Note: the PDK is modified. The flow below ran on IHP SG13G2 with a modified .lib file, in which the cells' delays, pin capacitances and power were randomly rescaled. The results are therefore not those of the original IHP SG13G2. The other PDK files (.lef, .gds, wire RC) are unchanged.

<file path="src/rtl/count_issuer_if.sv">
// count_issuer_if: request, count-unit and response signals of the count issuer.
interface count_issuer_if #(parameter int W = 8);
  logic         req_valid;
  logic         req_ready;
  logic [W-1:0] req_data;
  logic [1:0]   req_sel;
  logic         start;
  logic [W-1:0] a_in;
  logic [1:0]   sel;
  logic         done;
  logic [W-1:0] cntout;
  logic         rsp_valid;
  logic         rsp_ready;
  logic [W-1:0] rsp_cnt;
  logic         rsp_err;
  modport master (
    input  req_valid, req_data, req_sel, done, cntout, rsp_ready,
    output req_ready, start, a_in, sel, rsp_valid, rsp_cnt, rsp_err
  );
  modport slave (
    output req_valid, req_data, req_sel, done, cntout, rsp_ready,
    input  req_ready, start, a_in, sel, rsp_valid, rsp_cnt, rsp_err
  );
endinterface

</file>
<file path="src/rtl/count_issuer.sv">
// count_issuer: queues count requests, issues them one at a time to the count unit, returns results.
// Define CNT_CHECK_EN to flag count-unit results that disagree with a locally computed reference.
module count_issuer #(
  parameter int W       = 8,
  parameter int DEPTH   = 4,
  parameter int TIMEOUT = 12
) (
  input logic            clk,
  input logic            rst,
  count_issuer_if.master bus
);
  localparam int AW = $clog2(DEPTH);
  localparam int TW = $clog2(TIMEOUT + 1);
  typedef enum logic [2:0] {IDLE, ISSUE, WAIT, ILLEGAL, RESP} state_t;
  state_t        state, nxt;
  logic [AW:0]   wp, rp;
  logic [AW-1:0] wa, ra;
  logic [W-1:0]  mem_data [DEPTH];
  logic [1:0]    mem_sel  [DEPTH];
  logic [TW-1:0] timer;
  logic [W-1:0]  a_in_q, rsp_cnt_q;
  logic [1:0]    sel_q;
  logic          rsp_err_q;
  logic          empty, full, push, pop, head_legal, timed_out, mismatch;
  assign wa         = wp[AW-1:0];
  assign ra         = rp[AW-1:0];
  assign empty      = wp == rp;
  assign full       = wp == {~rp[AW], rp[AW-1:0]};
  assign push       = bus.req_valid && !full;
  assign pop        = state == ISSUE || state == ILLEGAL;
  assign head_legal = mem_sel[ra] == 2'b10 || mem_sel[ra] == 2'b01;
  assign timed_out  = timer == TW'(TIMEOUT - 1);
`ifdef CNT_CHECK_EN
  logic [W-1:0] mem_ref [DEPTH];
  logic [W-1:0] ref_q;
  // X/Z bits match neither 1'b1 nor 1'b0 under ===, so they never count.
  function automatic logic [W-1:0] ref_cnt(input logic [W-1:0] d, input logic [1:0] s);
    ref_cnt = '0;
    for (int i = 0; i < W; i++)
      ref_cnt = ref_cnt + {{(W-1){1'b0}}, (s == 2'b10) ? (d[i] === 1'b1) : (d[i] === 1'b0)};
  endfunction
  always_ff @(posedge clk)
    if (push) mem_ref[wa] <= ref_cnt(bus.req_data, bus.req_sel);
  always_ff @(posedge clk or negedge rst)
    if (!rst) ref_q <= '0;
    else if (state == IDLE && !empty && head_legal) ref_q <= mem_ref[ra];
  assign mismatch = bus.cntout != ref_q;
`else
  assign mismatch = 1'b0;
`endif
  always_ff @(posedge clk)
    if (push) begin
      mem_data[wa] <= bus.req_data;
      mem_sel[wa]  <= bus.req_sel;
    end
  always_comb begin
    nxt = state;
    case (state)
      IDLE:    nxt = empty ? IDLE : (head_legal ? ISSUE : ILLEGAL);
      ISSUE:   nxt = WAIT;
      WAIT:    nxt = (bus.done || timed_out) ? RESP : WAIT;
      ILLEGAL: nxt = RESP;
      RESP:    nxt = bus.rsp_ready ? IDLE : RESP;
      default: nxt = IDLE;
    endcase
  end
  always_ff @(posedge clk or negedge rst)
    if (!rst) begin
      state     <= IDLE;
      wp        <= '0;
      rp        <= '0;
      timer     <= '0;
      a_in_q    <= '0;
      sel_q     <= '0;
      rsp_cnt_q <= '0;
      rsp_err_q <= 1'b0;
    end else begin
      state <= nxt;
      timer <= (state == WAIT) ? timer + TW'(1) : '0;
      if (push) wp <= wp + (AW+1)'(1);
      if (pop) rp <= rp + (AW+1)'(1);
      if (state == IDLE && !empty && head_legal) begin
        a_in_q <= mem_data[ra];
        sel_q  <= mem_sel[ra];
      end
      // done wins over a timeout expiring in the same cycle
      if (state == WAIT && bus.done) begin
        rsp_cnt_q <= bus.cntout;
        rsp_err_q <= mismatch;
      end else if ((state == WAIT && timed_out) || state == ILLEGAL) begin
        rsp_cnt_q <= '0;
        rsp_err_q <= 1'b1;
      end
    end
  assign bus.req_ready = !full;
  assign bus.start     = state == ISSUE;
  assign bus.a_in      = a_in_q;
  assign bus.sel       = sel_q;
  assign bus.rsp_valid = state == RESP;
  assign bus.rsp_cnt   = rsp_cnt_q;
  assign bus.rsp_err   = rsp_err_q;
endmodule

</file>
<file path="src/flat_wrapper.sv">
// flat-port wrapper written by rule: the top's interface ports become plain ports
module count_issuer_flat 
#(
  parameter int W       = 8,
  parameter int DEPTH   = 4,
  parameter int TIMEOUT = 12
)
  (clk, rst, bus_req_valid, bus_req_data, bus_req_sel, bus_done, bus_cntout, bus_rsp_ready, bus_req_ready, bus_start, bus_a_in, bus_sel, bus_rsp_valid, bus_rsp_cnt, bus_rsp_err);
  count_issuer_if #(.W(W)) bus_i ();
  input logic clk;
  input logic rst;
  input wire logic [$bits(bus_i.req_valid)-1:0] bus_req_valid;
  input wire logic [$bits(bus_i.req_data)-1:0] bus_req_data;
  input wire logic [$bits(bus_i.req_sel)-1:0] bus_req_sel;
  input wire logic [$bits(bus_i.done)-1:0] bus_done;
  input wire logic [$bits(bus_i.cntout)-1:0] bus_cntout;
  input wire logic [$bits(bus_i.rsp_ready)-1:0] bus_rsp_ready;
  output wire logic [$bits(bus_i.req_ready)-1:0] bus_req_ready;
  output wire logic [$bits(bus_i.start)-1:0] bus_start;
  output wire logic [$bits(bus_i.a_in)-1:0] bus_a_in;
  output wire logic [$bits(bus_i.sel)-1:0] bus_sel;
  output wire logic [$bits(bus_i.rsp_valid)-1:0] bus_rsp_valid;
  output wire logic [$bits(bus_i.rsp_cnt)-1:0] bus_rsp_cnt;
  output wire logic [$bits(bus_i.rsp_err)-1:0] bus_rsp_err;
  assign bus_i.req_valid = bus_req_valid;
  assign bus_i.req_data = bus_req_data;
  assign bus_i.req_sel = bus_req_sel;
  assign bus_i.done = bus_done;
  assign bus_i.cntout = bus_cntout;
  assign bus_i.rsp_ready = bus_rsp_ready;
  assign bus_req_ready = bus_i.req_ready;
  assign bus_start = bus_i.start;
  assign bus_a_in = bus_i.a_in;
  assign bus_sel = bus_i.sel;
  assign bus_rsp_valid = bus_i.rsp_valid;
  assign bus_rsp_cnt = bus_i.rsp_cnt;
  assign bus_rsp_err = bus_i.rsp_err;
  count_issuer #(.W(W), .DEPTH(DEPTH), .TIMEOUT(TIMEOUT)) u_core (.clk(clk), .rst(rst), .bus(bus_i));
endmodule
</file>
<file path="config.mk">
export PLATFORM = ihp-sg13g2
export DESIGN_NAME = count_issuer_flat
export DESIGN_NICKNAME = d
export VERILOG_FILES = /design/src/rtl/count_issuer_if.sv /design/src/rtl/count_issuer.sv /design/src/flat_wrapper.sv
export SDC_FILE = /design/constraint.sdc
export NUM_CORES = 1
export LEC_CHECK = 0
export ABC_AREA = 1
export CAP_MARGIN = 10
export CORE_MARGIN = 22
export CORE_UTILIZATION = 45
export DETAILED_ROUTE_END_ITERATION = 8
export DONT_BUFFER_PORTS = 1
export LIB_FILES = /design/modified/sg13g2_stdcell_typ_1p20V_25C.lib
export REMOVE_ABC_BUFFERS = 1
export SLEW_MARGIN = 30
export SYNTH_ARGS = -nofsm -noshare
export SYNTH_HDL_FRONTEND = slang
export SYNTH_SLANG_ARGS = --single-unit
</file>
<file path="constraint.sdc">
create_clock -name clk -period 1.6 [get_ports clk]
set_clock_uncertainty 0.05 [all_clocks]
set_input_delay 0.08 -clock clk [delete_from_list [all_inputs] [get_ports clk]]
set_output_delay 0.08 -clock clk [all_outputs]
set_load 0.01 [all_outputs]
</file>
<file path="ihp-sg13g2_excerpts/config.mk">
# From ihp-sg13g2/config.mk (excerpt)
# The design's config.mk overrides what is set with ?=.
export DONT_USE_CELLS += \
sg13g2_lgcp_1 \
sg13g2_sighold \
sg13g2_slgcp_1 \
sg13g2_dfrbp_2
export MIN_ROUTING_LAYER    ?= Metal2
export MAX_ROUTING_LAYER    ?= Metal5
</file>
<file path="ihp-sg13g2_excerpts/tech.lef">
# From ihp-sg13g2/lef/sg13g2_tech.lef (excerpt)
LAYER Metal2
  TYPE ROUTING ;
  DIRECTION VERTICAL ;
  PITCH 0.48 ;
  WIDTH 0.20 ;
END Metal2
LAYER Metal3
  TYPE ROUTING ;
  DIRECTION HORIZONTAL ;
  PITCH 0.42 ;
  WIDTH 0.20 ;
END Metal3
LAYER Metal4
  TYPE ROUTING ;
  DIRECTION VERTICAL ;
  PITCH 0.48 ;
  WIDTH 0.20 ;
END Metal4
LAYER Metal5
  TYPE ROUTING ;
  DIRECTION HORIZONTAL ;
  PITCH 0.42 ;
  WIDTH 0.20 ;
END Metal5
# From ihp-sg13g2/lef/sg13g2_stdcell.lef (excerpt)
SITE CoreSite
  CLASS CORE ;
  SIZE 0.48 BY 3.78 ;
END CoreSite
</file>
<file path="ihp-sg13g2_excerpts/setRC.tcl">
# From ihp-sg13g2/setRC.tcl (excerpt)
# Resistance in kohm and capacitance in pF, per um of wire. Final timing uses extracted values instead.
set_layer_rc -layer Metal2 -resistance 2.53519E-03 -capacitance 1.69121E-04
set_layer_rc -layer Metal3 -resistance 1.54329E-03 -capacitance 1.82832E-04
set_layer_rc -layer Metal4 -resistance 6.31424E-04 -capacitance 1.66454E-04
set_layer_rc -layer Metal5 -resistance 6.84051E-04 -capacitance 8.57431E-05
set_wire_rc -signal -resistance 2.07259E-03 -capacitance 1.73072E-04
set_wire_rc -clock -resistance 2.48603E-03 -capacitance 1.44812E-04
</file>
<file path="ihp-sg13g2_excerpts/modified/cells.lib">
/* modified .lib (not the original values) */
/* An excerpt, not the whole library; the values are the modified ones that the flow read. It holds,
   for a selection of cell families, the type with the most instances after synthesis of run 1. Some
   cells of the worst setup path after layout of run 1 are included. Delay tables are given for some
   arcs of that path, cut to the rows and columns near its slews and loads. The other tables are
   samples, cut to their first index points. Everything else is left out. */
/* /design/modified/sg13g2_stdcell_typ_1p20V_25C.lib (modified) */
library (sg13g2_stdcell_typ_1p20V_25C) {
  delay_model : table_lookup;
  capacitive_load_unit (1,pf);
  leakage_power_unit : "1pW";
  time_unit : "1ns";
  voltage_unit : "1V";
  input_threshold_pct_fall : 50;
  input_threshold_pct_rise : 50;
  nom_voltage : 1.2;
  output_threshold_pct_fall : 50;
  output_threshold_pct_rise : 50;
  slew_lower_threshold_pct_fall : 20;
  slew_lower_threshold_pct_rise : 20;
  slew_upper_threshold_pct_fall : 80;
  slew_upper_threshold_pct_rise : 80;
  power_lut_template (POWER_7x7ds1) {
    variable_1 : input_transition_time;
    variable_2 : total_output_net_capacitance;
  }
  lu_table_template (TIMING_DELAY_7x7ds1) {
    variable_1 : input_net_transition;
    variable_2 : total_output_net_capacitance;
  }
  power_lut_template (passive_POWER_7x1ds1) {
    variable_1 : input_transition_time;
  }
  cell (sg13g2_a21oi_1) {
    area : 9.072;
    cell_leakage_power : 84.713;
    pin (Y) {
      direction : "output";
      function : "!((A1*A2)+B1)";
      timing () {
        related_pin : "A1";
        timing_sense : negative_unate;
        timing_type : combinational;
        cell_rise (TIMING_DELAY_7x7ds1) {
          index_1 ("0.0186, 0.0966");
          index_2 ("0.001, 0.0234, 0.039");
          values ( \
            "0.0426883, 0.16262, 0.24455", \
            "0.0661095, 0.192157, 0.274473" \
          );
        }
      }
      internal_power () {
        related_pin : "B1";
        rise_power (POWER_7x7ds1) {
          index_1 ("0.0186, 0.0966, 0.174");
          index_2 ("0.001, 0.0234, 0.039");
          values ( \
            "0.00176382, 0.00211574, 0.00208328", \
            "0.00171707, 0.00192001, 0.00195778", \
            "0.00183819, 0.0018598, 0.0019066" \
          );
        }
      }
    }
    pin (A1) {
      direction : "input";
      capacitance : 0.00434004;
      rise_capacitance : 0.00429972;
      fall_capacitance : 0.00438036;
    }
    pin (A2) {
      direction : "input";
      capacitance : 0.00439127;
      rise_capacitance : 0.00445798;
      fall_capacitance : 0.00432455;
    }
    pin (B1) {
      direction : "input";
      capacitance : 0.00414474;
      rise_capacitance : 0.00424627;
      fall_capacitance : 0.00404322;
    }
  }
  cell (sg13g2_buf_1) {
    area : 7.2576;
    pin (X) {
      direction : "output";
      function : "A";
      timing () {
        related_pin : "A";
        timing_sense : positive_unate;
        timing_type : combinational;
        cell_rise (TIMING_DELAY_7x7ds1) {
          index_1 ("0.0966, 0.174, 0.3294");
          index_2 ("0.0234, 0.039, 0.0648, 0.108");
          values ( \
            "0.122367, 0.158157, 0.217046, 0.31572", \
            "0.140039, 0.175761, 0.234749, 0.333291", \
            "0.166217, 0.201873, 0.260594, 0.35902" \
          );
        }
      }
    }
    pin (A) {
      direction : "input";
      capacitance : 0.00278397;
      rise_capacitance : 0.00282006;
      fall_capacitance : 0.00274788;
    }
  }
  cell (sg13g2_buf_2) {
    area : 9.072;
    cell_leakage_power : 172.468;
    pin (X) {
      direction : "output";
      function : "A";
    }
    pin (A) {
      direction : "input";
      capacitance : 0.00322169;
      rise_capacitance : 0.00327549;
      fall_capacitance : 0.00316789;
    }
  }
  cell (sg13g2_dfrbpq_1) {
    area : 48.9888;
    cell_leakage_power : 418.623;
    pin (Q) {
      direction : "output";
      function : "IQ";
      timing () {
        related_pin : "CLK";
        timing_sense : non_unate;
        timing_type : rising_edge;
        cell_rise (TIMING_DELAY_7x7ds1) {
          index_1 ("0.0186, 0.0966");
          index_2 ("0.001, 0.0234, 0.039");
          values ( \
            "0.196953, 0.279161, 0.333739", \
            "0.244293, 0.327225, 0.381949" \
          );
        }
      }
    }
    pin (CLK) {
      direction : "input";
      capacitance : 0.00373907;
      rise_capacitance : 0.00400862;
      fall_capacitance : 0.00342459;
      internal_power () {
        rise_power (passive_POWER_7x1ds1) {
          index_1 ("0.0186, 0.0966, 0.174");
          values ( \
            "0.0101631, 0.00980766, 0.00983195" \
          );
        }
      }
    }
    pin (D) {
      direction : "input";
      capacitance : 0.00191649;
      rise_capacitance : 0.00190287;
      fall_capacitance : 0.00193012;
    }
    pin (RESET_B) {
      direction : "input";
      capacitance : 0.00686699;
      rise_capacitance : 0.0068804;
      fall_capacitance : 0.00685581;
    }
    ff (IQ,IQN) {
      clear : "RESET_B'";
      clocked_on : "CLK";
      next_state : "D";
    }
  }
  cell (sg13g2_inv_1) {
    area : 5.4432;
    cell_leakage_power : 60.4831;
    pin (Y) {
      direction : "output";
      function : "!(A)";
      timing () {
        related_pin : "A";
        timing_sense : negative_unate;
        timing_type : combinational;
        cell_rise (TIMING_DELAY_7x7ds1) {
          index_1 ("0.0186, 0.0966, 0.174");
          index_2 ("0.001, 0.0234");
          values ( \
            "0.0220042, 0.0908397", \
            "0.0426217, 0.136296", \
            "0.0529215, 0.172302" \
          );
        }
      }
    }
    pin (A) {
      direction : "input";
      capacitance : 0.00395708;
      rise_capacitance : 0.0040285;
      fall_capacitance : 0.00388568;
    }
  }
  cell (sg13g2_nand2_1) {
    area : 7.2576;
    cell_leakage_power : 60.1217;
    pin (Y) {
      direction : "output";
      function : "!(A*B)";
      timing () {
        related_pin : "B";
        timing_sense : negative_unate;
        timing_type : combinational;
        cell_rise (TIMING_DELAY_7x7ds1) {
          index_1 ("0.0186, 0.0966");
          index_2 ("0.001, 0.0234");
          values ( \
            "0.0275383, 0.0938465", \
            "0.0543261, 0.138812" \
          );
        }
      }
    }
    pin (A) {
      direction : "input";
      capacitance : 0.00372285;
      rise_capacitance : 0.00377666;
      fall_capacitance : 0.00366904;
    }
    pin (B) {
      direction : "input";
      capacitance : 0.00384177;
      rise_capacitance : 0.00399388;
      fall_capacitance : 0.00368966;
    }
  }
  cell (sg13g2_nor2_1) {
    area : 7.2576;
    cell_leakage_power : 87.8989;
    pin (Y) {
      direction : "output";
      function : "!(A+B)";
      internal_power () {
        related_pin : "B";
        rise_power (POWER_7x7ds1) {
          index_1 ("0.0186, 0.0966, 0.174");
          index_2 ("0.001, 0.0234, 0.039");
          values ( \
            "0.00152439, 0.00180951, 0.00181122", \
            "0.00146746, 0.00163666, 0.0016609", \
            "0.00157262, 0.00162156, 0.00163455" \
          );
        }
      }
    }
    pin (A) {
      direction : "input";
      capacitance : 0.00297987;
      rise_capacitance : 0.00295194;
      fall_capacitance : 0.0030078;
    }
    pin (B) {
      direction : "input";
      capacitance : 0.00286068;
      rise_capacitance : 0.00293291;
      fall_capacitance : 0.00278843;
    }
  }
  cell (sg13g2_nor2_2) {
    area : 10.8864;
    pin (Y) {
      direction : "output";
      function : "!(A+B)";
      timing () {
        related_pin : "A";
        timing_sense : negative_unate;
        timing_type : combinational;
        cell_fall (TIMING_DELAY_7x7ds1) {
          index_1 ("0.0186, 0.0966");
          index_2 ("0.001, 0.0234");
          values ( \
            "0.0215168, 0.0462434", \
            "0.0444898, 0.0836891" \
          );
        }
      }
      timing () {
        related_pin : "B";
        timing_sense : negative_unate;
        timing_type : combinational;
        cell_rise (TIMING_DELAY_7x7ds1) {
          index_1 ("0.0186, 0.0966, 0.174");
          index_2 ("0.001, 0.0234");
          values ( \
            "0.0282654, 0.0903787", \
            "0.0469423, 0.12125", \
            "0.0565529, 0.147068" \
          );
        }
        cell_fall (TIMING_DELAY_7x7ds1) {
          index_1 ("0.0186, 0.0966");
          index_2 ("0.001, 0.0234");
          values ( \
            "0.017979, 0.0433255", \
            "0.0351563, 0.0792153" \
          );
        }
      }
    }
    pin (A) {
      direction : "input";
      capacitance : 0.00568725;
      rise_capacitance : 0.00564245;
      fall_capacitance : 0.00573206;
    }
    pin (B) {
      direction : "input";
      capacitance : 0.00549223;
      rise_capacitance : 0.0056361;
      fall_capacitance : 0.00534836;
    }
  }
  cell (sg13g2_nor3_1) {
    area : 9.072;
    pin (Y) {
      direction : "output";
      function : "!(A+B+C)";
      timing () {
        related_pin : "C";
        timing_sense : negative_unate;
        timing_type : combinational;
        cell_rise (TIMING_DELAY_7x7ds1) {
          index_1 ("0.0186, 0.0966, 0.174");
          index_2 ("0.001, 0.0234");
          values ( \
            "0.0500227, 0.232872", \
            "0.0727345, 0.259641", \
            "0.0877219, 0.287239" \
          );
        }
      }
    }
    pin (A) {
      direction : "input";
      capacitance : 0.00295076;
      rise_capacitance : 0.00291073;
      fall_capacitance : 0.00299078;
    }
    pin (B) {
      direction : "input";
      capacitance : 0.00296181;
      rise_capacitance : 0.0029524;
      fall_capacitance : 0.00297124;
    }
    pin (C) {
      direction : "input";
      capacitance : 0.00284078;
      rise_capacitance : 0.00291666;
      fall_capacitance : 0.00276491;
    }
  }
  cell (sg13g2_o21ai_1) {
    area : 9.072;
    cell_leakage_power : 150.702;
    pin (Y) {
      direction : "output";
      function : "!((A1+A2)*B1)";
      timing () {
        related_pin : "A1";
        timing_sense : negative_unate;
        timing_type : combinational;
        cell_rise (TIMING_DELAY_7x7ds1) {
          index_1 ("0.0186, 0.0966, 0.174");
          index_2 ("0.001, 0.0234");
          values ( \
            "0.100931, 0.337677", \
            "0.143976, 0.386608", \
            "0.171965, 0.428485" \
          );
        }
      }
    }
    pin (A1) {
      direction : "input";
      capacitance : 0.00360756;
      rise_capacitance : 0.00370667;
      fall_capacitance : 0.00350844;
    }
    pin (A2) {
      direction : "input";
      capacitance : 0.00357444;
      rise_capacitance : 0.00377447;
      fall_capacitance : 0.00337442;
    }
    pin (B1) {
      direction : "input";
      capacitance : 0.0034343;
      rise_capacitance : 0.00353059;
      fall_capacitance : 0.00333801;
    }
  }
  cell (sg13g2_tiehi) {
    area : 7.2576;
    cell_leakage_power : 81.2925;
    pin (L_HI) {
      direction : "output";
      function : "1";
    }
  }
  cell (sg13g2_xnor2_1) {
    area : 14.5152;
    cell_leakage_power : 243.459;
    pin (Y) {
      direction : "output";
      function : "!(A^B)";
      timing () {
        related_pin : "A";
        timing_sense : non_unate;
        timing_type : combinational;
        cell_rise (TIMING_DELAY_7x7ds1) {
          index_1 ("0.0186, 0.0966, 0.174");
          index_2 ("0.001, 0.0234");
          values ( \
            "0.0582038, 0.199464", \
            "0.0876734, 0.233884", \
            "0.105981, 0.263613" \
          );
        }
      }
    }
    pin (A) {
      direction : "input";
      capacitance : 0.00550935;
      rise_capacitance : 0.00554188;
      fall_capacitance : 0.00547683;
    }
    pin (B) {
      direction : "input";
      capacitance : 0.00498654;
      rise_capacitance : 0.00500742;
      fall_capacitance : 0.00496567;
    }
  }
}
</file>
The following results are with the modified .lib, not the original.
; Yosys cells after proc, flatten, opt, wreduce, memory -nomap -nowiden
; Memory sizes are Yosys's and may differ from the RTL's. A register that Yosys moved wholly into a read port is not among the register bits.
; Index checks and enable logic that the tools add are counted.
[op_classes]
n_eq_ne = 9
reduce_logical = 14
n_bitwise = 1
multipliers = 0
n_shift = 0
addsub = 3
mux = 12
div_mod_pow = 0
magnitude_cmp = 0
[ops]
columns = cell, count
row1 = 8-bit two-way mux, 2
row2 = 3-bit one-hot mux with 5 select lines, 1
row3 = 3-bit two-way mux, 3
row4 = 3-bit by 1-bit adder with 3-bit output (second input constant), 2
row5 = 3-bit by 2-bit == test with 1-bit output (second input constant), 2
row6 = 3-bit == test, 2
row7 = 1-bit logical AND, 5
row8 = 4-bit by 1-bit adder with 4-bit output (second input constant), 1
row9 = 4-bit == test (second input constant), 1
row10 = 1-bit logical OR, 4
row11 = 1-bit two-way mux, 4
row12 = 4-bit two-way mux, 1
row13 = 3-bit by 1-bit == test with 1-bit output (second input constant), 1
row14 = 3-bit == test (second input constant), 1
row15 = 1-bit zero test, 3
row16 = 3-bit zero test, 1
row17 = 2-bit by 1-bit == test with 1-bit output (second input constant), 1
row18 = 2-bit == test (second input constant), 1
row19 = 2-bit two-way mux, 1
row20 = 2-bit nonzero test, 1
row21 = 1-bit NOT, 1
[word_totals]
input_bits = 23
ramBits = 40
memories = 2
latchBits = 0
wordCells = 48
out_inout_bits = 22
rom_bits = 0
reg_bits = 24
[memory_table]
columns = name, words, width, rd, rd_ports_with_merged_regs, wr, line_no
row1 = u_core.mem_data, 4, 8, 1, 1, 1, count_issuer.sv:18  ; logic [W-1:0] mem_data [DEPTH];
row2 = u_core.mem_sel, 4, 2, 1, 0, 1, count_issuer.sv:19  ; logic [1:0] mem_sel [DEPTH];

; Depth between registers and ports, before layout
; Gate-level depths: netlist of run 1.
[depth]
ltp_word = 6
mapped_depth = 11
depth_no_buf = 10

; Least setup slack after synthesis of run 1
; No wires, ideal clock.
[synth_path]
path_kind = reg-to-reg
from = reg u_core.rp[1]
to = reg u_core.a_in_q[0] (netlist: u_core.bus.a_in[0]) (read register of u_core.mem_data)
setup_ns = 0.151
n_path_buf = 1
slack_ns = 0.428
t_required_ns = 1.399
arrival_ns = 0.970
period_less_slack_ns = 1.172
stages_incl_launch_ff = 12
path_cell_list = dfrbpq_1 > inv_2 > nor2_2 > buf_8 > nand2_2 > nand2_1 > nor2_2 > nor2_2 > nor2_2 > nor2b_2 > nor2b_1 > nor2_1
[synth_between]
elab_chain_cells = 4
word_cells_on_any_way = 8
cone_classes = 3 x eq/ne / 4 x reduce/logical / 1 x memory
[synth_lines]
columns = element, line_no
row1 = start: declaration, count_issuer.sv:16  ; logic [AW:0] wp, rp;
row2 = start signal: assignment, count_issuer.sv:81  ; if (pop) rp <= rp + (AW+1)'(1);
row3 = memory read 4 x 2 bit or 3-bit == test (tied branches), --
row4 = 2-bit == test (tied with other cells), count_issuer.sv:31  ; assign head_legal = mem_sel[ra] == 2'b10 || mem_sel[ra] == 2'b01;
row5 = 1-bit logical OR or 1-bit logical AND (tied branches), "count_issuer.sv:31, count_issuer.sv:82"
row6 = 1-bit logical AND, count_issuer.sv:82  ; if (state == IDLE && !empty && head_legal) begin
row7 = end: declaration, count_issuer.sv:21  ; logic [W-1:0] a_in_q, rsp_cnt_q;
; Several ways; a longest one is shown, not always the timed one.
; A chain may end at the register's enable or synchronous reset.

; Worst setup path in the final report of run 1
; Ends and elaborated chain as after synthesis.

; The excerpt's cells in the synthesized netlist of run 1
[synth_cell_usage]
columns = lib_cell, count, area_um2
row1 = nor2_1, 83, 602.4
row2 = dfrbpq_1, 72, 3527.2
row3 = inv_1, 46, 250.4
row4 = a21oi_1, 45, 408.2
row5 = nand2_1, 24, 174.2
row6 = nor3_1, 19, 172.4
row7 = buf_2, 9, 81.6
row8 = o21ai_1, 8, 72.6
row9 = nor2_2, 7, 76.2
row10 = xnor2_1, 5, 72.6
row11 = buf_1, 1, 7.3
row12 = tiehi, 1, 7.3
row13 = other types (15), 54, 674.4
row14 = all cells, 374, 6126.6

; Worst setup path after layout of run 1, arc by arc
; Extracted parasitics: loads include the wires, and delays are computed at the effective capacitance, not at the whole load.
[layout_path_start]
path_kind = reg-to-reg
launch_clock_arrival_ns = 0.2952
[layout_arcs]
columns = lib_cell, pins, edge_in_out, input_wire_delay_ns, input_transition_ns, fanout, load_pF, arc_delay_ns, t_out_ns
row1 = dfrbpq_1, CLK to Q, rise to rise, 0.0000, 0.0291, 5, 0.0355, 0.3276, 0.6227
row2 = buf_1, A to X, rise to rise, 0.0004, 0.1878, 8, 0.0424, 0.1853, 0.8084
row3 = buf_1, A to X, rise to rise, 0.0010, 0.1463, 6, 0.0245, 0.1360, 0.9455
row4 = nand3_1, B to Y, rise to fall, 0.0002, 0.0873, 1, 0.0043, 0.1009, 1.0465
row5 = nand2_1, B to Y, fall to rise, 0.0000, 0.0694, 1, 0.0062, 0.0633, 1.1098
row6 = nor2_2, A to Y, rise to fall, 0.0001, 0.0485, 1, 0.0071, 0.0386, 1.1485
row7 = nor2_2, B to Y, fall to rise, 0.0001, 0.0248, 2, 0.0118, 0.0601, 1.2087
row8 = nor2_2, B to Y, rise to fall, 0.0001, 0.0597, 3, 0.0144, 0.0480, 1.2568
row9 = buf_1, A to X, fall to fall, 0.0001, 0.0362, 8, 0.0322, 0.1108, 1.3677
row10 = nor3_1, C to Y, fall to rise, 0.0005, 0.0864, 1, 0.0045, 0.0992, 1.4674
row11 = nor2_1, A to Y, rise to fall, 0.0001, 0.0933, 1, 0.0034, 0.0527, 1.5201
[layout_capture]
arrival_ns = 1.5202
t_required_ns = 1.6961
slack_ns = 0.1759

The following results are with the modified .lib, not the original.
==> run_results.csv, run 1 <==
group,metric,value,unit
run_status,status,"complete, but fails checks",
run_status,violations,"max-fanout violations",
routing,wl,10330,µm
worst_setup_path,critPathArrivalTime,1.52,ns
clock_network,post_cts_resized,0,
place,gp_congestion,0.5448,
layout,area_growth,18.45,%
clock_network,cts_setup_buffers,0,
routing,wl_per_cell,21.65,µm
sta,finalSetupViolations,0,
place,portBuffers,0,
clock_network,clk_latency,0.29,ns
worst_setup_path,crit_required,1.70,ns
layout,drive_gt1_share,8.805,%
floorplanning,tapCellCount,0,
synthesis,synthSimpleGateAreaFrac,21.20,%
worst_hold_path,min_path_cells,3,
clock_network,cts_root_buf,"buf_4",
floorplanning,die_area,0.02582,mm²
worst_setup_path,critPathSlowestCell,"dfrbpq_1",
worst_setup_path,path_cells,"buf_1 > buf_1 > nand3_1 > nand2_1 > nor2_2 > nor2_2 > nor2_2 > buf_1 > nor3_1 > nor2_1",
clock_network,cts.clk_slew.worst_paths,0.03,ns
routing,firstDrtPassIters,4,
sta,min_period,1.424,ns
floorplanning,start_util,46.52,%
floorplanning,die_w,160.7,µm
routing,wl_metal3,4842,µm
power_and_ir_drop,p_sw_share,31.91,%
routing,wl_metal2,5236,µm
grt,gr-total-overflow,0,
synthesis,syn_inst,374,
worst_setup_path,crit_start,"u_core.rp[1]",
routing,dr_wl_metal4,243,µm
power_and_ir_drop,pwr-share-seq,50.9,%
synthesis,synth_comb_area_leader,"simple AND/OR/NAND/NOR gates",
routing,drt_iter0_drc,70,
floorplanning,row_count,30,
sta,hold_viol,0,
clock_network,cts_tree,"done",
sta,rsz0062_at_grt,"false",
worst_setup_path,slowest_delay,0.33,ns
clock_network,cts_buffers,17,
layout,multi_input_area,0.002085,mm²
floorplanning,dieHeight,160.7,µm
synthesis,avgSynthCellArea,16.38,µm²
layout,final-seq-area,0.003527,mm²
synthesis,synth_mux_area_share,0,%
sta,final_max_slew_viol_count,0,
worst_setup_path,critPathCaptureType,"register",
routing,drc,0,
worst_setup_path,reg2reg_depth,10,
layout,fillers,735,
power_and_ir_drop,power.share.clock,21.5,%
floorplanning,ios,45,
synthesis,ys_ff_latch,72,
clock_network,ctsHoldBuffers,23,
worst_setup_path,critical_path_cell_count,10,
sta,finalSetupTns,0,ns
worst_setup_path,path_delay_family,"simple AND/OR/NAND/NOR gates",
synthesis,yosys.area_share.xor_xnor,1.895,%
grt,grt_use_total,5.717,%
layout,diodes,0,
power_and_ir_drop,powerDensity,1005,mW/mm²
synthesis,ys_types,27,
place,post_dp_cell_area,0.006410,mm²
clock_network,h-tree-depth,4,
worst_setup_path,path_buf_inv,3,
worst_setup_path,worst-path-max-fanout,8,
layout,stdcell_area,0.007258,mm²
place,post-dp-hpwl,7886,µm
grt,grt_pass1_wl,16660,µm
routing,drtAntennaViolNets,0,
power_and_ir_drop,p_int,4.966,mW
power_and_ir_drop,peakVddDrop,19.92,mV
grt,antenna_found_initial,0,
power_and_ir_drop,p_leak,525.8,nW
synthesis,syn_area,0.006127,mm²
clock_network,clockBufferDepth,2,
power_and_ir_drop,p_switching,2.327,mW
sta,tightest_slew,0.3125,ns
clock_network,clock-sinks,72,
routing,vias,2582,
layout,layout.nets,494,
sta,fmax,702.2,MHz
sta,finalCritPeriodShare,89.01,%
grt,grt_max_degree,33,
synthesis,yosysWarnings,1,
grt,grt_pass1_vias,2714,
worst_setup_path,cp-start-kind,"register",
worst_hold_path,min_from,"bus_done",
flow_run,cap_viol_max_count,0,
worst_setup_path,worstSetupPathType,"reg -> reg",
floorplanning,core_area,0.01317,mm²
sta,slew-limit-headroom,87.54,%
routing,routed_via_density,5.413,
synthesis,ys_seq_area_share,57.57,%
sta,fanout_violations,1,
synthesis,synth_compound_area_share,10.92,%
worst_setup_path,r2r-start,"u_core.rp[1]",
power_and_ir_drop,power_frac_comb,27.6,%
worst_hold_path,holdCritPathClass,"in -> reg",
## cell families (layout without fill, tap and decap cells)
family,after synthesis,count (layout)
AND/OR/NAND/NOR,159,159
flip-flops,72,72
XOR/XNOR,8,8
buffers and inverters,64,128
other,1,40
AO/OA/AOI/OAI,70,70
## layout by cell type (no fill, tap or decap), types with 2 or more instances in the layout
master         instances
nor3_1                19
dfrbpq_1              72
nor2b_1               14
a21oi_1               45
buf_8                 18
inv_1                 54
xor2_1                 3
nor3_2                 3
buf_2                  2
dlygate4sd3_1         23
tiehi                 40
nor2_2                 7
buf_1                 26
o21ai_1                8
nand2_2                4
xnor2_1                5
nand2_1               24
inv_2                  3
nor2_1                83
nand3_1                2
a22oi_1               16
## worst min-delay path, cell delays in order
cell and delay [ns]:
nor2b_1 0.06, buf_1 0.14, a21oi_1 0.06
## through the flow
step	power (mW)	hold WS [ns]	setup slack, ns	cells	utilization (%)
finish	7.294	0.08268	0.1759	477	55.10
global route	7.740	0.08380	0.03101	477	55.10
CTS	7.353	0.06692	0.1757	472	54.82
detailed placement	5.697	0.1807	0.1898	424	48.66
global placement	5.632	0.1799	0.2275	424	48.66
floorplan	5.015	0.1522	-0.3437	399	-
## registers in the layout (all words and copies together) (netlist names)
register            flops
u_core.mem_data        32
u_core.bus.a_in         8
u_core.bus.rsp_cnt      8
u_core.mem_sel          8
u_core.timer            4
u_core.rp               3
u_core.state            3
u_core.wp               3
u_core.bus.sel          2
u_core.bus.rsp_err      1
## path summary, 6_finish.rpt
check                                        end  slack [ns]
max                           u_core.bus.a_in[0]        0.18
min                           u_core.bus.rsp_err        0.08
max reg2reg                   u_core.bus.a_in[0]        0.18
min reg2reg                      u_core.timer[0]        0.29
max in group asynchronous     u_core.bus.a_in[5]        0.70
min in group asynchronous  u_core.bus.rsp_cnt[6]        0.28
## synthesized netlist by cell type
master    instances  area (µm²)
nand2b_2          1       14.52
nand2_1          24       174.2
nor2_1           83       602.4
nand3_1           2       18.14
nand2_2           4       43.55
a22oi_1          16       173.6
nor2b_2           1       12.70
xor2_1            3       43.55
o21ai_1           8       72.58
dfrbpq_1         72        3527
xnor2_1           5       72.58
buf_8             1       23.59
inv_8             1       18.14
buf_4             1       14.52
a21oi_1          45       408.2
nor3_1           19       172.4
inv_1            46       250.4
tiehi             1       7.258
buf_2             9       81.65
buf_1             1       7.258
nand2b_1          1       9.072
buf_16            2       90.72
a21oi_2           1       14.52
nor2b_1          14       127.0
nor2_2            7       76.20
nor3_2            3       48.99
inv_2             3       21.77
## final cells by class
class,count,area share [%]
clock buffer,17,5.400
multi-input combinational,237,28.73
tie,40,4.000
clock inverter,8,0.6000
inverter,50,4.000
timing repair buffer,53,8.675
sequential,72,48.60
## power groups by stage
stage          registers [mW]  logic, mW  clock network (mW)
2_1_floorplan            3.65       1.37                   0
6_report                 3.71       2.01                1.57
5_1_grt                  3.79       2.28                1.67
4_1_cts                  3.74       2.03                1.59
3_5_place_dp             3.75       1.95                   0
3_3_place_gp             3.73       1.90                   0
## per-layer routing
metal | global-route usage, % | part of all wire (%) | up-vias
Metal1 | - | - | 1415
Metal2 | 13.17 | 51 | 1135
Metal3 | 9.758 | 47 | 30
Metal4 | 0.3530 | 2.4 | 2
Metal5 | 0 | 0.029 | -
Power figures use the tool's default switching activity.
==> run 2, diff against run 1 <==
ABC_AREA = default   (was 1)
CTS_CLUSTER_SIZE = 8   (was default)
The following results are with the modified .lib, not the original.
==> run 2 against run 1 <==
Against the previous run:
- the run still ends with max-fanout violations unresolved
- via count down 27%
- wire length down 13%
- global-route usage down 0.49 points
- register-to-register slack worse by 0.08 ns
- setup slack worse by 0.085 ns
- sequential power up 2%
- combinational power down 5%
- area after synthesis down 7.9%
- clock power about the same
- first-iteration DRC count down 4.3%
==> run_results.csv, run 2 <==
group,metric,value,unit
floorplanning,dieHeight,156.0,µm
synthesis,avgSynthCellArea,25.64,µm²
grt,grt_use_metal2,12.52,%
clock_network,clockBufferDepth,2,
floorplanning,core_area,0.01226,mm²
routing,routed_via_density,5.723,
layout,drive_gt1_share,8.207,%
sta,finalCritPeriodShare,94.31,%
place,post-dp-hpwl,6274,µm
routing,wl_per_cell,27.27,µm
grt,busiest_layer,"Metal2",
synthesis,syn_inst,220,
synthesis,synthTopCellsByCount,"dfrbpq_1, mux2_1, inv_1",
clock_network,cts.clk_slew.worst_paths,0.03,ns
clock_network,cts_buffers,17,
worst_setup_path,critPathSlowestCell,"dfrbpq_2",
place,post_dp_cell_area,0.005975,mm²
worst_hold_path,holdCritPathClass,"in -> reg",
run_status,violations,"max-fanout violations",
worst_setup_path,critPathArrivalTime,1.59,ns
sta,fmax,662.7,MHz
clock_network,h-tree-depth,4,
layout,largest_reg_flops,32,
layout,final_cell_mix,"dfrbpq_1, mux2_1, tiehi",
floorplanning,row_count,29,
grt,grt_use_total,5.230,%
layout,fillers,614,
routing,drtAntennaViolNets,0,
grt,metal4_usage,0,%
worst_setup_path,worst-path-max-fanout,5,
synthesis,ys_types,25,
floorplanning,start_util,46.01,%
routing,drc,0,
clock_network,clk_latency,0.30,ns
place,gp_congestion,0.5191,
synthesis,ys_seq_area_share,62.53,%
sta,min_period,1.509,ns
run_status,status,"complete, but fails checks",
clock_network,clock-sinks,72,
floorplanning,die_w,156.0,µm
grt,grt_max_degree,33,
power_and_ir_drop,power,7.262,mW
sta,fanout_violations,1,
worst_setup_path,path_delay_family,"simple AND/OR/NAND/NOR gates",
worst_setup_path,path_buf_inv,1,
flow_run,cap_viol_max_count,0,
routing,wl_metal3,4156,µm
synthesis,yosys.area.top_type_share,62.53,%
synthesis,yosysWarnings,1,
routing,wl_metal2,4777,µm
synthesis,syn_area,0.005641,mm²
layout,stdcell_area,0.006875,mm²
synthesis,yosys.area.top_type,"dfrbpq_1",
layout,regMostFlops,"u_core.mem_data",
synthesis,ys_ff_latch,72,
sta,hold_slack,0.04253,ns
grt,use_metal3,8.824,%
sta,slew-limit-headroom,89.20,%
grt,grt_pass1_wl,13440,µm
power_and_ir_drop,powerDensity,1056,mW/mm²
worst_setup_path,crit_required,1.69,ns
worst_setup_path,critPathCaptureType,"register",
layout,final_common_cell,"dfrbpq_1",
worst_setup_path,slowest_delay,0.29,ns
synthesis,ys.flop_type,"dfrbpq_1",
layout,layout.nets,346,
routing,vias,1883,
sta,final_max_slew_viol_count,0,
sta,hold_viol,0,
worst_setup_path,worstSetupPathType,"reg -> reg",
synthesis,synthTopCellsByArea,"dfrbpq_1, mux2_1, mux4_1, xnor2_1, a22oi_1",
sta,finalSetupViolations,0,
floorplanning,ios,45,
grt,grt_pass1_vias,1964,
power_and_ir_drop,p_leak,503.5,nW
clock_network,cts_root_buf,"buf_4",
routing,drt_iter0_drc,67,
floorplanning,die_area,0.02432,mm²
sta,tightest_slew,0.2709,ns
power_and_ir_drop,peakVddDrop,8.934,mV
routing,dr_wl_metal4,38,µm
routing,firstDrtPassIters,4,
place,portBuffers,0,
floorplanning,tapCellCount,0,
clock_network,cts_tree,"done",
routing,wl,8972,µm
worst_setup_path,path_cells,"xnor2_1 > nand3b_1 > nand3_1 > or2_1 > buf_2 > mux2_1",
synthesis,yosysMostFrequentCell,"dfrbpq_1",
layout,diodes,0,
sta,finalSetupTns,0,ns
grt,gr-total-overflow,0,
grt,antenna_found_initial,0,
worst_setup_path,cp-start-kind,"register",
layout,area_growth,21.87,%
-- run 2: changes by cell type after synthesis, sizes merged, moves of 19 or more --
cell	delta
nor2	-82
mux2	+48
nor3	-19
nand2	-20
a21oi	-43
inv	-36
-- run 2: area by class of cell --
type / count / area, µm² / area share [%]
repair buffers: 53 / 609.6 / 8.868
tie cells: 40 / 290.3 / 4.223
flip-flops and latches: 72 / 3529 / 51.33
multi-input cells: 125 / 1934 / 28.13
clock buffers: 17 / 391.9 / 5.701
clock inverters: 8 / 43.55 / 0.6334
inverters: 14 / 76.20 / 1.108
-- run 2: worst min-delay path, stage by stage --
cell and delay (ns):
nand4_1 0.05, buf_2 0.13, xnor2_1 0.08
-- run 2: routing by layer --
metal   vias up  share of wire (%)
Metal5        -                  0
Metal4        0               0.42
Metal3       12                 46
Metal2      853                 53
Metal1     1018                  -
-- run 2: power breakdown --
group | internal [mW] | switching (mW)
Clock | 0.968 | 0.588
Sequential | 3.37 | 0.419
Combinational | 1.08 | 0.835
Total | 5.42 | 1.84
-- run 2: final timing paths --
kind | start | endpoint | slack [ns] | cells past startpoint
worst min-delay path | bus_req_valid | u_core.wp[2] | 0.04 | 3
max in group asynchronous | rst | u_core.rp[2] | 0.62 | 4
worst max register to register | u_core.rp[0] | u_core.mem_data[1][2] | 0.09 | 6
min in group asynchronous | rst | u_core.state[1] | 0.30 | 2
worst min register to register | u_core.timer[0] | u_core.timer[0] | 0.29 | 1
worst max-delay path | u_core.rp[0] | u_core.mem_data[1][2] | 0.09 | 6
-- run 2: stage by stage --
stage,worst slack [ns],utilization [%],instances
2_1_floorplan,-0.6592,-,251
5_1_grt,-0.02492,56.08,329
3_5_place_dp,-0.06227,48.73,271
6_report,0.09107,56.08,329
4_1_cts,0.001088,55.25,318
3_3_place_gp,-0.01089,48.73,271
-- run 2: cells by family after synthesis --
| family | after synthesis | share of synthesized area [%] |
|---|---|---|
| buffers and inverters | 22 | 3.056 |
| AND/OR/NAND/NOR | 39 | 6.079 |
| multiplexers | 58 | 22.19 |
| XOR/XNOR | 13 | 3.345 |
| AO/OA/AOI/OAI | 15 | 2.664 |
| flip-flops | 72 | 62.53 |
| other | 1 | 0.1287 |
-- run 2: what timing repair did --
| item | CTS | global route |
|---|---|---|
| pin swaps | 2 | 5 |
| setup buffers | 0 | 5 |
| endpoints found under the setup margin | 41 | 44 |
| hold endpoints to repair | 83 | 0 |
| gates cloned | 0 | 0 |
| resized for setup | 2 | 6 |
| hold buffers | 22 | 0 |
==> run 3, diff against run 2 <==
CTS_BUF_LIST = sg13g2_buf_8   (was default)
REMOVE_ABC_BUFFERS = default   (was 1)
The following results are with the modified .lib, not the original.
==> run 3 against run 2 <==
Against the previous run:
- the flow still finishes with violations (max-fanout violations)
- largest power group unchanged
- critical path type unchanged
- design area up 0.45%
- sequential power about the same
- die area unchanged
- core utilization up 0.25 points
==> run_results.csv, run 3 (synthesis results as in run 2) <==
group,metric,value,unit
grt,gr-total-overflow,0,
floorplanning,start_util,46.01,%
worst_setup_path,cp-start-kind,"register",
routing,drtAntennaViolNets,0,
clock_network,cts_root_buf,"buf_8",
routing,drc,0,
layout,final_cell_mix,"dfrbpq_1, mux2_1, tiehi",
layout,stdcell_area,0.006906,mm²
sta,hold_slack,0.009841,ns
layout,drive_gt1_share,8.060,%
floorplanning,die_w,156.0,µm
worst_setup_path,critPathArrivalTime,1.51,ns
clock_network,clk_latency,0.20,ns
clock_network,clock-sinks,72,
run_status,status,"complete, but fails checks",
layout,layout.nets,352,
layout,multi_input_area,0.001934,mm²
worst_setup_path,reg2reg_slack,0.07,ns
worst_setup_path,worst-path-max-fanout,8,
worst_setup_path,crit_start,"u_core.rp[1]",
worst_setup_path,crit_required,1.58,ns
layout,regMostFlops,"u_core.mem_data",
run_status,violations,"max-fanout violations",
clock_network,cts_tree,"done",
layout,final-seq-area,0.003529,mm²
sta,finalCritPeriodShare,95.51,%
routing,routed_via_density,5.731,
routing,firstDrtPassIters,4,
sta,slew-limit-headroom,89.78,%
grt,grt_use_total,5.375,%
place,post-dp-hpwl,6243,µm
sta,finalSetupTns,0,ns
layout,diodes,0,
place,portBuffers,0,
layout,largest_reg_flops,32,
worst_setup_path,reg2reg_depth,11,
floorplanning,tapCellCount,0,
routing,wl,9336,µm
worst_setup_path,critPathSlowestCell,"dfrbpq_1",
floorplanning,die_area,0.02432,mm²
layout,fillers,626,
layout,final_core_util,56.33,%
routing,wl_per_cell,27.87,µm
layout,final_common_cell,"dfrbpq_1",
worst_setup_path,r2r_end,"u_core.bus.a_in[3]",
place,gp_congestion,0.5083,
sta,fanout_violations,1,
power_and_ir_drop,peakVddDrop,10.60,mV
sta,final_max_slew_viol_count,0,
grt,grt_pass1_vias,1976,
layout,area_growth,22.42,%
place,post_dp_cell_area,0.006006,mm²
grt,antenna_found_initial,0,
sta,hold_viol,0,
worst_setup_path,worstSetupPathType,"reg -> reg",
floorplanning,row_count,29,
worst_setup_path,crit_top_cell,"buf_1",
flow_run,cap_viol_max_count,0,
floorplanning,ios,45,
routing,vias,1920,
worst_setup_path,critPathCaptureType,"register",
clock_network,cts_buffers,17,
worst_hold_path,holdCritPathClass,"in -> reg",
worst_hold_path,min_to,"u_core.mem_data[0][7]",
worst_hold_path,min_from,"bus_req_data[7]",
worst_setup_path,path_cells,"xnor2_1 > buf_1 > buf_1 > buf_1 > buf_1 > buf_1 > and3_1 > nor2_1 > nand2_2 > buf_2 > mux2_1",
sta,tightest_slew,0.2563,ns
sta,fmax,654.4,MHz
floorplanning,dieHeight,156.0,µm
worst_setup_path,slowest_delay,0.28,ns
worst_hold_path,min_path_cells,1,
grt,grt_pass1_wl,13680,µm
floorplanning,core_area,0.01226,mm²
power_and_ir_drop,powerDensity,1076,mW/mm²
clock_network,cts.clk_slew.worst_paths,0.03,ns
sta,min_period,1.528,ns
clock_network,clockBufferDepth,2,
routing,drt_iter0_drc,82,
sta,finalSetupViolations,0,
power_and_ir_drop,p_leak,496.8,nW
clock_network,h-tree-depth,4,
power_and_ir_drop,power,7.434,mW
grt,grt_max_degree,33,
worst_setup_path,r2r-start,"u_core.rp[1]",
-- run 3: worst max-delay path: cells and delay by family (launching register included) --
kind | cells | cell delay [ns]
multiplexers | 1 | 0.25
AND/OR/NAND/NOR | 3 | 0.19
XOR/XNOR | 1 | 0.15
buffers and inverters | 6 | 0.45
flip-flops | 1 | 0.28
-- run 3: timing repair --
action | in CTS | in global routing
gates resized for setup | 0 | 3
setup buffers | 0 | 18
endpoints found under the hold margin | 43 | 8
setup endpoints to repair | 0 | 27
hold buffers | 11 | 6
-- run 3: metal layers --
| layer | vias up | global-route usage [%] | wire, µm |
|---|---|---|---|
| Metal5 | - | 0 | 0 |
| Metal4 | 0 | 0 | 108 |
| Metal3 | 17 | 8.200 | 4100 |
| Metal2 | 871 | 14.02 | 5128 |
| Metal1 | 1032 | - | - |
-- run 3: power by group --
| group | switching (mW) | total (mW) | internal [mW] |
|---|---|---|---|
| clock | 0.594 | 1.59 | 0.995 |
| combinational | 0.875 | 2.05 | 1.17 |
| sequential | 0.421 | 3.80 | 3.38 |
| total | 1.89 | 7.43 | 5.54 |
-- run 3: final cells by class --
| type | count | area share [%] |
|---|---|---|
| inverters | 14 | 1.104 |
| clock buffers | 17 | 5.807 |
| repair buffers | 59 | 9.143 |
| tie cells | 40 | 4.204 |
| clock inverters | 8 | 0.6306 |
| multi-input cells | 125 | 28.01 |
| flip-flops and latches | 72 | 51.10 |
-- run 3: per-stage QoR --
| step | cells | worst slack (ns) |
|---|---|---|
| 2_1_floorplan | 259 | 0.09614 |
| 3_3_place_gp | 270 | 0.05605 |
| 3_5_place_dp | 270 | 0.01906 |
| 4_1_cts | 306 | 0.01439 |
| 5_1_grt | 335 | -0.02193 |
| 6_report | 335 | 0.07188 |
-- run 3: worst max-delay path by stage --
stage,end,slack [ns],depth (start not counted)
2_1_floorplan,u_core.mem_data[1][0],0.1,6
3_3_place_gp,u_core.mem_data[1][0],0.06,6
3_5_place_dp,u_core.bus.a_in[3],0.02,5
4_1_cts,u_core.mem_data[1][0],0.01,6
5_1_grt,u_core.bus.a_in[2],-0.02,11
6_report,u_core.bus.a_in[3],0.07,11
